--- src/rtl/axi4s_upsizer_if.sv ---
// Stream bundle for axi4s_upsizer: narrow input beats on the axi4s_i_* side
// and packed wide words on the axi4s_o_* side.
// slave modport  = the upsizer's view.
// master modport = the environment's view (FIFO upstream, wide consumer downstream).
interface axi4s_upsizer_if #(
  parameter int tuser_bit_width_p = 8,
  parameter int pack_ratio_p      = 4
);
  localparam int count_width_lp = $clog2(pack_ratio_p + 1);

  logic                                      axi4s_i_tready;
  logic [tuser_bit_width_p-1:0]              axi4s_i_tuser;
  logic                                      axi4s_i_tvalid;
  logic                                      axi4s_o_tready;
  logic [pack_ratio_p*tuser_bit_width_p-1:0] axi4s_o_tuser;
  logic                                      axi4s_o_tvalid;
  logic [count_width_lp-1:0]                 axi4s_o_tcount;

  modport slave (
    output axi4s_i_tready,
    input  axi4s_i_tuser,
    input  axi4s_i_tvalid,
    input  axi4s_o_tready,
    output axi4s_o_tuser,
    output axi4s_o_tvalid,
    output axi4s_o_tcount
  );

  modport master (
    input  axi4s_i_tready,
    output axi4s_i_tuser,
    output axi4s_i_tvalid,
    output axi4s_o_tready,
    input  axi4s_o_tuser,
    input  axi4s_o_tvalid,
    input  axi4s_o_tcount
  );
endinterface

--- src/rtl/axi4s_upsizer.sv ---
// axi4s_upsizer: packs pack_ratio_p narrow beats into one wide AXI4-S beat.
// The accumulator collects lanes while the output register holds the previous
// word, so one input beat per cycle is sustained.
// Optional feature macro: AXI4S_UPSIZER_TIMEOUT_EN adds an idle timer that
// flushes a partially filled word after cr_timeout idle cycles.
module axi4s_upsizer #(
  parameter int tuser_bit_width_p = 8,
  parameter int pack_ratio_p      = 4,
  parameter int timeout_width_p   = 8
) (
  input  logic                       clk,
  input  logic                       rst,
  axi4s_upsizer_if.slave             bus,
  input  logic [timeout_width_p-1:0] cr_timeout,
  output logic [31:0]                sr_word_count
);
  localparam int cw_lp = $clog2(pack_ratio_p + 1);
  localparam int ww_lp = pack_ratio_p * tuser_bit_width_p;

  typedef enum logic {OUT_FREE, OUT_HELD} out_state_t;

  out_state_t       out_state, out_state_next;
  logic [cw_lp-1:0] lane_cnt;
  logic [ww_lp-1:0] accumulator, acc_next;
  logic [ww_lp-1:0] o_tuser_q;
  logic [cw_lp-1:0] o_tcount_q;

  logic in_xfer, out_xfer, out_free, last_lane;
  logic full_load, flush_load, load;

  assign last_lane = (lane_cnt == cw_lp'(pack_ratio_p - 1));
  assign out_xfer  = bus.axi4s_o_tvalid && bus.axi4s_o_tready;
  assign out_free  = !bus.axi4s_o_tvalid || bus.axi4s_o_tready;

  // The last lane may only enter when the output register can take the word.
  assign bus.axi4s_i_tready = !rst && !(last_lane && bus.axi4s_o_tvalid && !bus.axi4s_o_tready);
  assign in_xfer   = bus.axi4s_i_tvalid && bus.axi4s_i_tready;
  assign full_load = in_xfer && last_lane;
  assign load      = full_load || flush_load;

  assign bus.axi4s_o_tvalid = (out_state == OUT_HELD);
  assign bus.axi4s_o_tuser  = o_tuser_q;
  assign bus.axi4s_o_tcount = o_tcount_q;

`ifdef AXI4S_UPSIZER_TIMEOUT_EN
  logic [timeout_width_p-1:0] timer;
  logic                       timeout_hit;

  // Using >= keeps a match alive if cr_timeout is lowered below the timer.
  assign timeout_hit = (cr_timeout != '0) && (timer >= cr_timeout);
  assign flush_load  = timeout_hit && !in_xfer && (lane_cnt != '0) && out_free;

  // Idle timer: counts stalled cycles of a partial word, saturates at the limit.
  always_ff @(posedge clk) begin
    if (rst) begin
      timer <= '0;
    end else if (in_xfer || (lane_cnt == '0) || flush_load) begin
      timer <= '0;
    end else if (timer < cr_timeout) begin
      timer <= timer + 1'b1;
    end
  end
`else
  logic unused_cr_timeout;

  assign flush_load        = 1'b0;
  assign unused_cr_timeout = |cr_timeout;
`endif

  // Accumulator with the current beat merged into its lane.
  always_comb begin
    acc_next = accumulator;
    if (in_xfer) begin
      acc_next[int'(lane_cnt)*tuser_bit_width_p +: tuser_bit_width_p] = bus.axi4s_i_tuser;
    end
  end

  // Lane counter and accumulator: fill lane by lane, restart empty after a load.
  always_ff @(posedge clk) begin
    if (rst) begin
      lane_cnt    <= '0;
      accumulator <= '0;
    end else if (load) begin
      lane_cnt    <= '0;
      accumulator <= '0;
    end else if (in_xfer) begin
      lane_cnt    <= lane_cnt + 1'b1;
      accumulator <= acc_next;
    end
  end

  // Output register data: captured on a full or flushed word, otherwise stable.
  always_ff @(posedge clk) begin
    if (rst) begin
      o_tuser_q  <= '0;
      o_tcount_q <= '0;
    end else if (full_load) begin
      o_tuser_q  <= acc_next;
      o_tcount_q <= cw_lp'(pack_ratio_p);
    end else if (flush_load) begin
      o_tuser_q  <= accumulator;
      o_tcount_q <= lane_cnt;
    end
  end

  // Output register state flop.
  always_ff @(posedge clk) begin
    if (rst) begin
      out_state <= OUT_FREE;
    end else begin
      out_state <= out_state_next;
    end
  end

  // A new load wins over a drain, so back-to-back words leave no bubble.
  always_comb begin
    out_state_next = out_state;
    if (load) begin
      out_state_next = OUT_HELD;
    end else if (out_xfer) begin
      out_state_next = OUT_FREE;
    end
  end

  // Delivered wide-word counter; wraps naturally at 32 bits.
  always_ff @(posedge clk) begin
    if (rst) begin
      sr_word_count <= '0;
    end else if (out_xfer) begin
      sr_word_count <= sr_word_count + 32'd1;
    end
  end
endmodule

--- src/flat_wrapper.sv ---
// flat-port wrapper written by rule: the top's interface ports become plain ports
module axi4s_upsizer_flat 
#(
  parameter int tuser_bit_width_p = 8,
  parameter int pack_ratio_p      = 4,
  parameter int timeout_width_p   = 8
)
  (clk, rst, cr_timeout, sr_word_count, bus_axi4s_i_tready, bus_axi4s_i_tuser, bus_axi4s_i_tvalid, bus_axi4s_o_tready, bus_axi4s_o_tuser, bus_axi4s_o_tvalid, bus_axi4s_o_tcount);
  axi4s_upsizer_if #(.tuser_bit_width_p(tuser_bit_width_p), .pack_ratio_p(pack_ratio_p)) bus_i ();
  input  logic clk;
  input  logic rst;
  input  logic [timeout_width_p-1:0] cr_timeout;
  output logic [31:0] sr_word_count;
  output wire logic [$bits(bus_i.axi4s_i_tready)-1:0] bus_axi4s_i_tready;
  input wire logic [$bits(bus_i.axi4s_i_tuser)-1:0] bus_axi4s_i_tuser;
  input wire logic [$bits(bus_i.axi4s_i_tvalid)-1:0] bus_axi4s_i_tvalid;
  input wire logic [$bits(bus_i.axi4s_o_tready)-1:0] bus_axi4s_o_tready;
  output wire logic [$bits(bus_i.axi4s_o_tuser)-1:0] bus_axi4s_o_tuser;
  output wire logic [$bits(bus_i.axi4s_o_tvalid)-1:0] bus_axi4s_o_tvalid;
  output wire logic [$bits(bus_i.axi4s_o_tcount)-1:0] bus_axi4s_o_tcount;
  assign bus_axi4s_i_tready = bus_i.axi4s_i_tready;
  assign bus_i.axi4s_i_tuser = bus_axi4s_i_tuser;
  assign bus_i.axi4s_i_tvalid = bus_axi4s_i_tvalid;
  assign bus_i.axi4s_o_tready = bus_axi4s_o_tready;
  assign bus_axi4s_o_tuser = bus_i.axi4s_o_tuser;
  assign bus_axi4s_o_tvalid = bus_i.axi4s_o_tvalid;
  assign bus_axi4s_o_tcount = bus_i.axi4s_o_tcount;
  axi4s_upsizer #(.tuser_bit_width_p(tuser_bit_width_p), .pack_ratio_p(pack_ratio_p), .timeout_width_p(timeout_width_p)) u_core (.clk(clk), .rst(rst), .bus(bus_i), .cr_timeout(cr_timeout), .sr_word_count(sr_word_count));
endmodule
--- config.mk ---
export PLATFORM = ihp-sg13g2
export DESIGN_NAME = axi4s_upsizer_flat
export DESIGN_NICKNAME = d
export VERILOG_FILES = /design/src/rtl/axi4s_upsizer_if.sv /design/src/rtl/axi4s_upsizer.sv /design/src/flat_wrapper.sv
export SDC_FILE = /design/constraint.sdc
export NUM_CORES = 1
export LEC_CHECK = 0
export BUFFER_PORTS_ARGS = -buffer_cell sg13g2_buf_2
export CORE_MARGIN = 22
export CORE_UTILIZATION = 34
export CTS_BUF_LIST = sg13g2_buf_4
export DETAILED_ROUTE_END_ITERATION = 6
export GPL_TIMING_DRIVEN = 0
export PLACE_DENSITY_LB_ADDON = 0.1
export SYNTH_ARGS = -nofsm -noshare
export SYNTH_HDL_FRONTEND = slang
export SYNTH_SLANG_ARGS = --single-unit
--- constraint.sdc ---
create_clock -name clk -period 1.4 [get_ports clk]
set_input_delay 0.07 -clock clk [delete_from_list [all_inputs] [get_ports clk]]
set_output_delay 0.07 -clock clk [all_outputs]
set_load 0.02 [all_outputs]
==> results.yml, run 1 <==
routing:
  dr_wl_metal4_um: 68
  routed_wirelength_mm: 15.7
  drt_iter0_drc: 144
  ant_nets: 0
  drt-pass1-iter-count: 4
  drc: 0
  topRoutingLayerUsed: "Metal4"
  metal2_length_mm: 8.77
  wl_metal3_mm: 6.88
  route.vias.total: 3239
  vias_per_cell: 5.06
  wl_per_cell_um: 24.6
logic_synthesis:
  synth_xor_area_share_pct: 6.06
  synthCells: 411
  syn_avg_cell_area_um2: 18.7
  netlist_area_mm2: 0.00767
  muxShareOfSynthArea_pct: 5.68
  synth-simple-area-share_pct: 24.7
  yosys_warnings: 1
  synth_cell_type_count: 26
  synth_compound_area_share_pct: 1.54
  ys.flop_type: "dfrbpq_1"
  seq_area_frac_synth_pct: 59.4
  synth_comb_area_leader: "simple AND/OR/NAND/NOR gates"
  synth_seq_cells: 93
worst_setup_path:
  cp_max_fo: 8
  crit_path_start_kind: "input port"
  cp.required_ps: 1580
  end_kind: "flip-flop"
  path_class: "in2reg"
  cp_data_arrival_time_ps: 1500
finish:
  fin_area_mm2: 0.00974
  syn_to_final_growth_pct: 27.0
  diodes: 0
  fin_nets: 659
  final_util_pct: 44.1
  drive_above_1_share_pct: 18.6
  final_common_cell: "tiehi"
  final_cell_mix: "93 x tiehi, 86 x dfrbpq_1, 85 x buf_2, 83 x nor2_1, 41 x buf_1"
  fillCellCount: 1369
sta:
  setup_slack_ps: 80.8
  drv_fanout: 1
  setup_violations: 0
  period_share_pct: 94.2
  period_minus_slack_ps: 1320
  tightest_slew_ps: 540
  worst_hold_slack_ps: 23.1
  fin_skew_ps: 4.81
  drv_slew: 0
  hold_violations: 0
  slew_headroom_pct: 78.5
  fmax_ghz: 0.758
floorplanning:
  die_x_um: 194
  dieArea_mm2: 0.0377
  initial_utilization_pct: 34.7
  num_io_pins: 89
  tap_cells: 0
  core_mm2: 0.0221
  num_rows: 39
  die_h_um: 194
status:
  violations: "fanout limit"
  status: "finished, violations left"
clock_network:
  cts_tree: "built"
  path_clk_slew_ps: 50
  clk_latency_ps: 300
  root_buffer: "buf_4"
  cts.sinks: 93
  cts_made_buffers: 17
  htree_levels: 4
  cts_buffer_depth: 2
worst_hold_path:
  hold_path.class: "in2reg"
pwr:
  peakVddDrop_mv: 6.99
  cellLeakagePower_nw: 805
  p_per_area_mw_per_mm2: 500
grt:
  grt_pass1_wl_mm: 23.8
  grt_pass1_vias: 3441
  overflow: 0
  grt_start_max_net_pins: 17
  antenna_found_initial: 0
  grt_usage_pct: 5.81
placement:
  dpl_worst_slack_ps: -228
  portBuffers: 77
  gp_congestion: 0.503
  dp_hpwl_mm: 12.1
  dpl-instance-area_mm2: 0.00917
run:
  max_cap_viol_count: 0
==> worst max-delay path: stages <==
cell	delay (ps)
dlygate4sd3_1	370
buf_2	110
nand2b_1	110
nor4_2	440
mux2_1	280
nor2_1	80
nor3_1	50
==> layer usage <==
| layer | GRT usage (%) | up-vias |
|---|---|---|
| Metal5 | 0 | - |
| Metal4 | 0 | 0 |
| Metal3 | 9.29 | 21 |
| Metal2 | 14.6 | 1417 |
| Metal1 | - | 1801 |
==> cell usage after synthesis (all sizes together) (2+ instances only) <==
cell type,n,area (um^2)
or3,2,25.4
nand2b,4,36.3
nand2,32,232
buf,22,160
nor2b,2,18.1
nand4,10,109
o21ai,2,18.1
nor2,84,610
nor3,31,288
xor2,18,261
nor4,9,131
and2,30,272
nand3,10,90.7
inv,5,27.2
xnor2,14,203
and4,3,43.5
dfrbpq,93,4560
a21oi,11,99.8
mux2,24,435
==> through the flow <==
step / setup TNS [ps] / total power (W) / cells
floorplan: 0 / 0.00379 / 504
global placement: -1860 / 0.00386 / 581
detailed placement: -3530 / 0.00387 / 598
CTS: 0 / 0.00492 / 632
global route: -23.2 / 0.00504 / 640
finish: 0 / 0.00487 / 640
==> state kept, by name (all words and copies together) (netlist names) <==
signal	cells
u_core.accumulator	24
u_core.bus.axi4s_o_tcount	1
u_core.bus.axi4s_o_tuser	32
u_core.bus.axi4s_o_tvalid	1
u_core.lane_cnt	3
u_core.sr_word_count	32
==> report_power, final <==
group | switching [W] | internal, W | total (W)
Sequential | 0.00000983 | 0.00362 | 0.00363
Combinational | 0.000125 | 0.0000770 | 0.000202
Clock | 0.000588 | 0.000450 | 0.00104
Total | 0.000723 | 0.00415 | 0.00487
==> final timing paths <==
path,startpoint,end,slack [ps],depth (start not counted)
hold reg to reg,u_core.bus.axi4s_o_tcount[2]$_SDFFE_PP0P_,u_core.bus.axi4s_o_tcount[2]$_SDFFE_PP0P_,300,2
setup reg to reg,u_core.sr_word_count[10]$_SDFFE_PP0P_,u_core.sr_word_count[31]$_SDFFE_PP0P_,90,8
setup / recovery,bus_axi4s_i_tvalid,u_core.bus.axi4s_o_tuser[7]$_SDFFE_PP0P_,80,7
hold / removal,rst,u_core.sr_word_count[8]$_SDFFE_PP0P_,20,3
==> timing repair <==
item,in CTS,in global routing
resized for setup,4,13
hold buffers,8,1
pin swaps,5,6
endpoints found under the setup margin,44,44
setup buffers,6,7
endpoints found under the hold margin,8,1
==> logic make-up (layout without fill, tap and decap cells) <==
logic type | count (synthesis) | count (layout)
AND/OR/NAND/NOR | 220 | 220
multiplexers | 24 | 24
XOR/XNOR | 32 | 32
buffers and inverters | 27 | 163
flip-flops | 93 | 93
AO/OA/AOI/OAI | 13 | 13
other | 2 | 95
==> final cells by class <==
class | instances | area [um^2] | share of cell area (%)
inverters | 5 | 27.2 | 0.279
repair buffers | 116 | 1110 | 11.4
multi-input cells | 289 | 2920 | 30.0
flip-flops and latches | 93 | 4570 | 46.9
clock inverters | 3 | 16.3 | 0.168
plain buffers | 22 | 160 | 1.64
clock buffers | 17 | 247 | 2.53
tie cells | 95 | 689 | 7.08
Note: power is estimated with default switching activity, not from simulation.
==> run 2, diff against run 1 <==
- ABC_AREA: default -> 1
- SKIP_LAST_GASP: default -> 1
==> run 2 against run 1 <==
Effect of this change:
- the flow finishes with violations (fanout limit, setup timing)
- critical path depth is 8 higher
- final cell count is 19% higher
- utilization is 4.5 points higher
- register-to-register slack worse by 490 ps
- global-route usage is 0.41 points higher
- flip-flop and latch count stayed put
- maximum frequency is 27% lower
- synthesized cell count is 12% higher
- power is 0.88% higher
- sequential share of layout area is 3.7 points lower
- count of clock-buffer cells in the layout stayed put
==> results.yml, run 2 <==
grt:
  grt_pass1_vias: 3758
  grt_usage_pct: 6.22
  overflow: 0
  grt_start_max_net_pins: 17
  grt_pass1_wl_mm: 25.3
  antenna_found_initial: 0
finish:
  fin_nets: 768
  final_cell_mix: "93 x tiehi, 91 x buf_2, 82 x buf_1, 82 x dfrbpq_1, 74 x inv_1"
  fillCellCount: 1335
  final_common_cell: "tiehi"
  diodes: 0
  fin_area_mm2: 0.0106
  syn_to_final_growth_pct: 41.7
  drive_above_1_share_pct: 26.0
sta:
  hold_violations: 0
  tightest_slew_ps: 212
  period_minus_slack_ps: 1800
  worst_hold_slack_ps: 28.4
  drv_fanout: 1
  drv_slew: 0
  setup_violations: 53
  fin_skew_ps: 9.59
  period_share_pct: 129
  slew_headroom_pct: 91.5
  rsz0062_at_grt: "true"
  setup_slack_ps: -403
  fmax_ghz: 0.555
logic_synthesis:
  synth_compound_area_share_pct: 9.30
  synth_seq_cells: 93
  muxShareOfSynthArea_pct: 0
  synth_cell_type_count: 24
  yosysMostFrequentCell: "dfrbpq_1"
  netlist.area_leader.share_pct: 60.9
  yosys_warnings: 1
  syn_avg_cell_area_um2: 16.3
  ys.flop_type: "dfrbpq_1"
  synth_top_cell_by_area: "dfrbpq_1"
  seq_area_frac_synth_pct: 60.9
  synth_xor_area_share_pct: 0
  synth-simple-area-share_pct: 22.4
  synth_area_leaders: "dfrbpq_1 61%, nand2_1 7.2%, o21ai_1 7.0%"
  synth_comb_area_leader: "simple AND/OR/NAND/NOR gates"
  netlist_area_mm2: 0.00748
  synthCells: 459
  synthTopCellsByCount: "93 x dfrbpq_1, 74 x nand2_1, 68 x inv_1"
floorplanning:
  core_mm2: 0.0218
  die_x_um: 192
  dieArea_mm2: 0.0370
  die_h_um: 192
  initial_utilization_pct: 34.3
  num_rows: 39
  num_io_pins: 89
  tap_cells: 0
placement:
  dp_hpwl_mm: 11.9
  gp_congestion: 0.504
  portBuffers: 77
  dpl-instance-area_mm2: 0.00900
worst_setup_path:
  r2r_setup_slack_ps: -400
  r2r_start: "u_core.bus.axi4s_o_tvalid$_SDFFE_PP0P_"
  cp_data_arrival_time_ps: 1990
  cp.required_ps: 1580
  rr_endpoint: "u_core.sr_word_count[29]$_SDFFE_PP0P_"
  path_class: "reg2reg"
  end_kind: "flip-flop"
  worst_r2r_path_depth: 15
  cp_max_fo: 4
  crit_path_start_kind: "flip-flop"
status:
  violations: "fanout limit, setup timing"
  status: "finished, violations left"
clock_network:
  cts.sinks: 93
  path_clk_slew_ps: 50
  root_buffer: "buf_4"
  cts_buffer_depth: 2
  cts_tree: "built"
  clk_latency_ps: 310
  cts_made_buffers: 17
  htree_levels: 4
worst_hold_path:
  hp-start: "bus_axi4s_i_tuser[4]"
  min_path_cells: 3
  hold_path.class: "in2reg"
  hold_end: "u_core.bus.axi4s_o_tuser[28]$_SDFFE_PP0P_"
routing:
  drc: 0
  drt-pass1-iter-count: 4
  vias_per_cell: 4.73
  route.vias.total: 3598
  drt_iter0_drc: 144
  ant_nets: 0
  routed_wirelength_mm: 16.7
  wl_per_cell_um: 21.9
pwr:
  p_per_area_mw_per_mm2: 464
  cellLeakagePower_nw: 744
  finalPower_w: 0.00492
  peakVddDrop_mv: 5.98
run:
  max_cap_viol_count: 0
==> run 2: worst max path at each step <==
stage                                                      start                                     to  slack, ps  cells past startpoint
after floorplan           u_core.bus.axi4s_o_tvalid$_SDFFE_PP0P_  u_core.sr_word_count[29]$_SDFFE_PP0P_       -330                     12
after global placement    u_core.bus.axi4s_o_tvalid$_SDFFE_PP0P_  u_core.sr_word_count[30]$_SDFFE_PP0P_       -640                     10
after detailed placement  u_core.bus.axi4s_o_tvalid$_SDFFE_PP0P_  u_core.sr_word_count[30]$_SDFFE_PP0P_       -670                     12
after CTS                   u_core.sr_word_count[2]$_SDFFE_PP0P_  u_core.sr_word_count[30]$_SDFFE_PP0P_       -400                     13
after global routing      u_core.bus.axi4s_o_tvalid$_SDFFE_PP0P_  u_core.sr_word_count[29]$_SDFFE_PP0P_       -550                     15
final                     u_core.bus.axi4s_o_tvalid$_SDFFE_PP0P_  u_core.sr_word_count[29]$_SDFFE_PP0P_       -400                     15
==> run 2: report_power, final <==
part	switching [W]	total (W)	internal, W
sequential	0.00000444	0.00361	0.00360
clock	0.000625	0.00110	0.000476
combinational	0.000123	0.000207	0.0000832
==> run 2: per-stage QoR <==
step / setup WS [ps] / std cells / setup TNS [ps] / utilization [%]
floorplan: -331 / 552 / -1660 / -
global placement: -638 / 629 / -12390 / 40.8
detailed placement: -669 / 645 / -16260 / 41.3
CTS: -400 / 753 / -5360 / 46.4
global route: -550 / 761 / -12330 / 48.6
finish: -403 / 761 / -4800 / 48.6
==> run 2: layout make-up <==
type	count	area (um^2)	area share, %
clock inverter	15	81.6	0.771
tie	95	689	6.51
clock buffer	17	247	2.33
inverter	69	412	3.89
timing repair buffer	179	1810	17.1
multi-input combinational	274	2540	23.9
sequential	93	4580	43.2
buffer	19	241	2.28
==> run 2: metal layers <==
metal	global-route usage, %	routed length (um)	vias up
Metal5	0	0	-
Metal4	0.159	205	0
Metal3	9.39	6810	34
Metal2	16.2	9670	1531
Metal1	-	-	2033
==> run 2: cell families (layout without fill, tap and decap cells) <==
family,Yosys count,count (layout)
AOI/OAI and AO/OA,76,76
buffers and inverters,90,299
DFF,93,93
other,2,95
and+or+nand+nor,198,198
==> run 2: timing repair <==
action                     CTS  global route
setup endpoints to repair   70            81
setup buffers               77            33
gates resized for setup     48            69
hold buffers                 1             0
pin swaps                   28            38
hold endpoints to repair     1             0
==> run 2: critical path, cell delays in order, from the launching register on <==
cell and delay (ps):
dfrbpq_2 200, nand2_2 60, nor3_2 130, nand4_1 150, buf_2 120, nor3_2 90, nand4_1 170, nor3_2 110
nand4_1 110, buf_4 110, nor4_2 120, buf_2 130, inv_2 30, nor2b_2 70, nor2_2 40, nor2_2 40
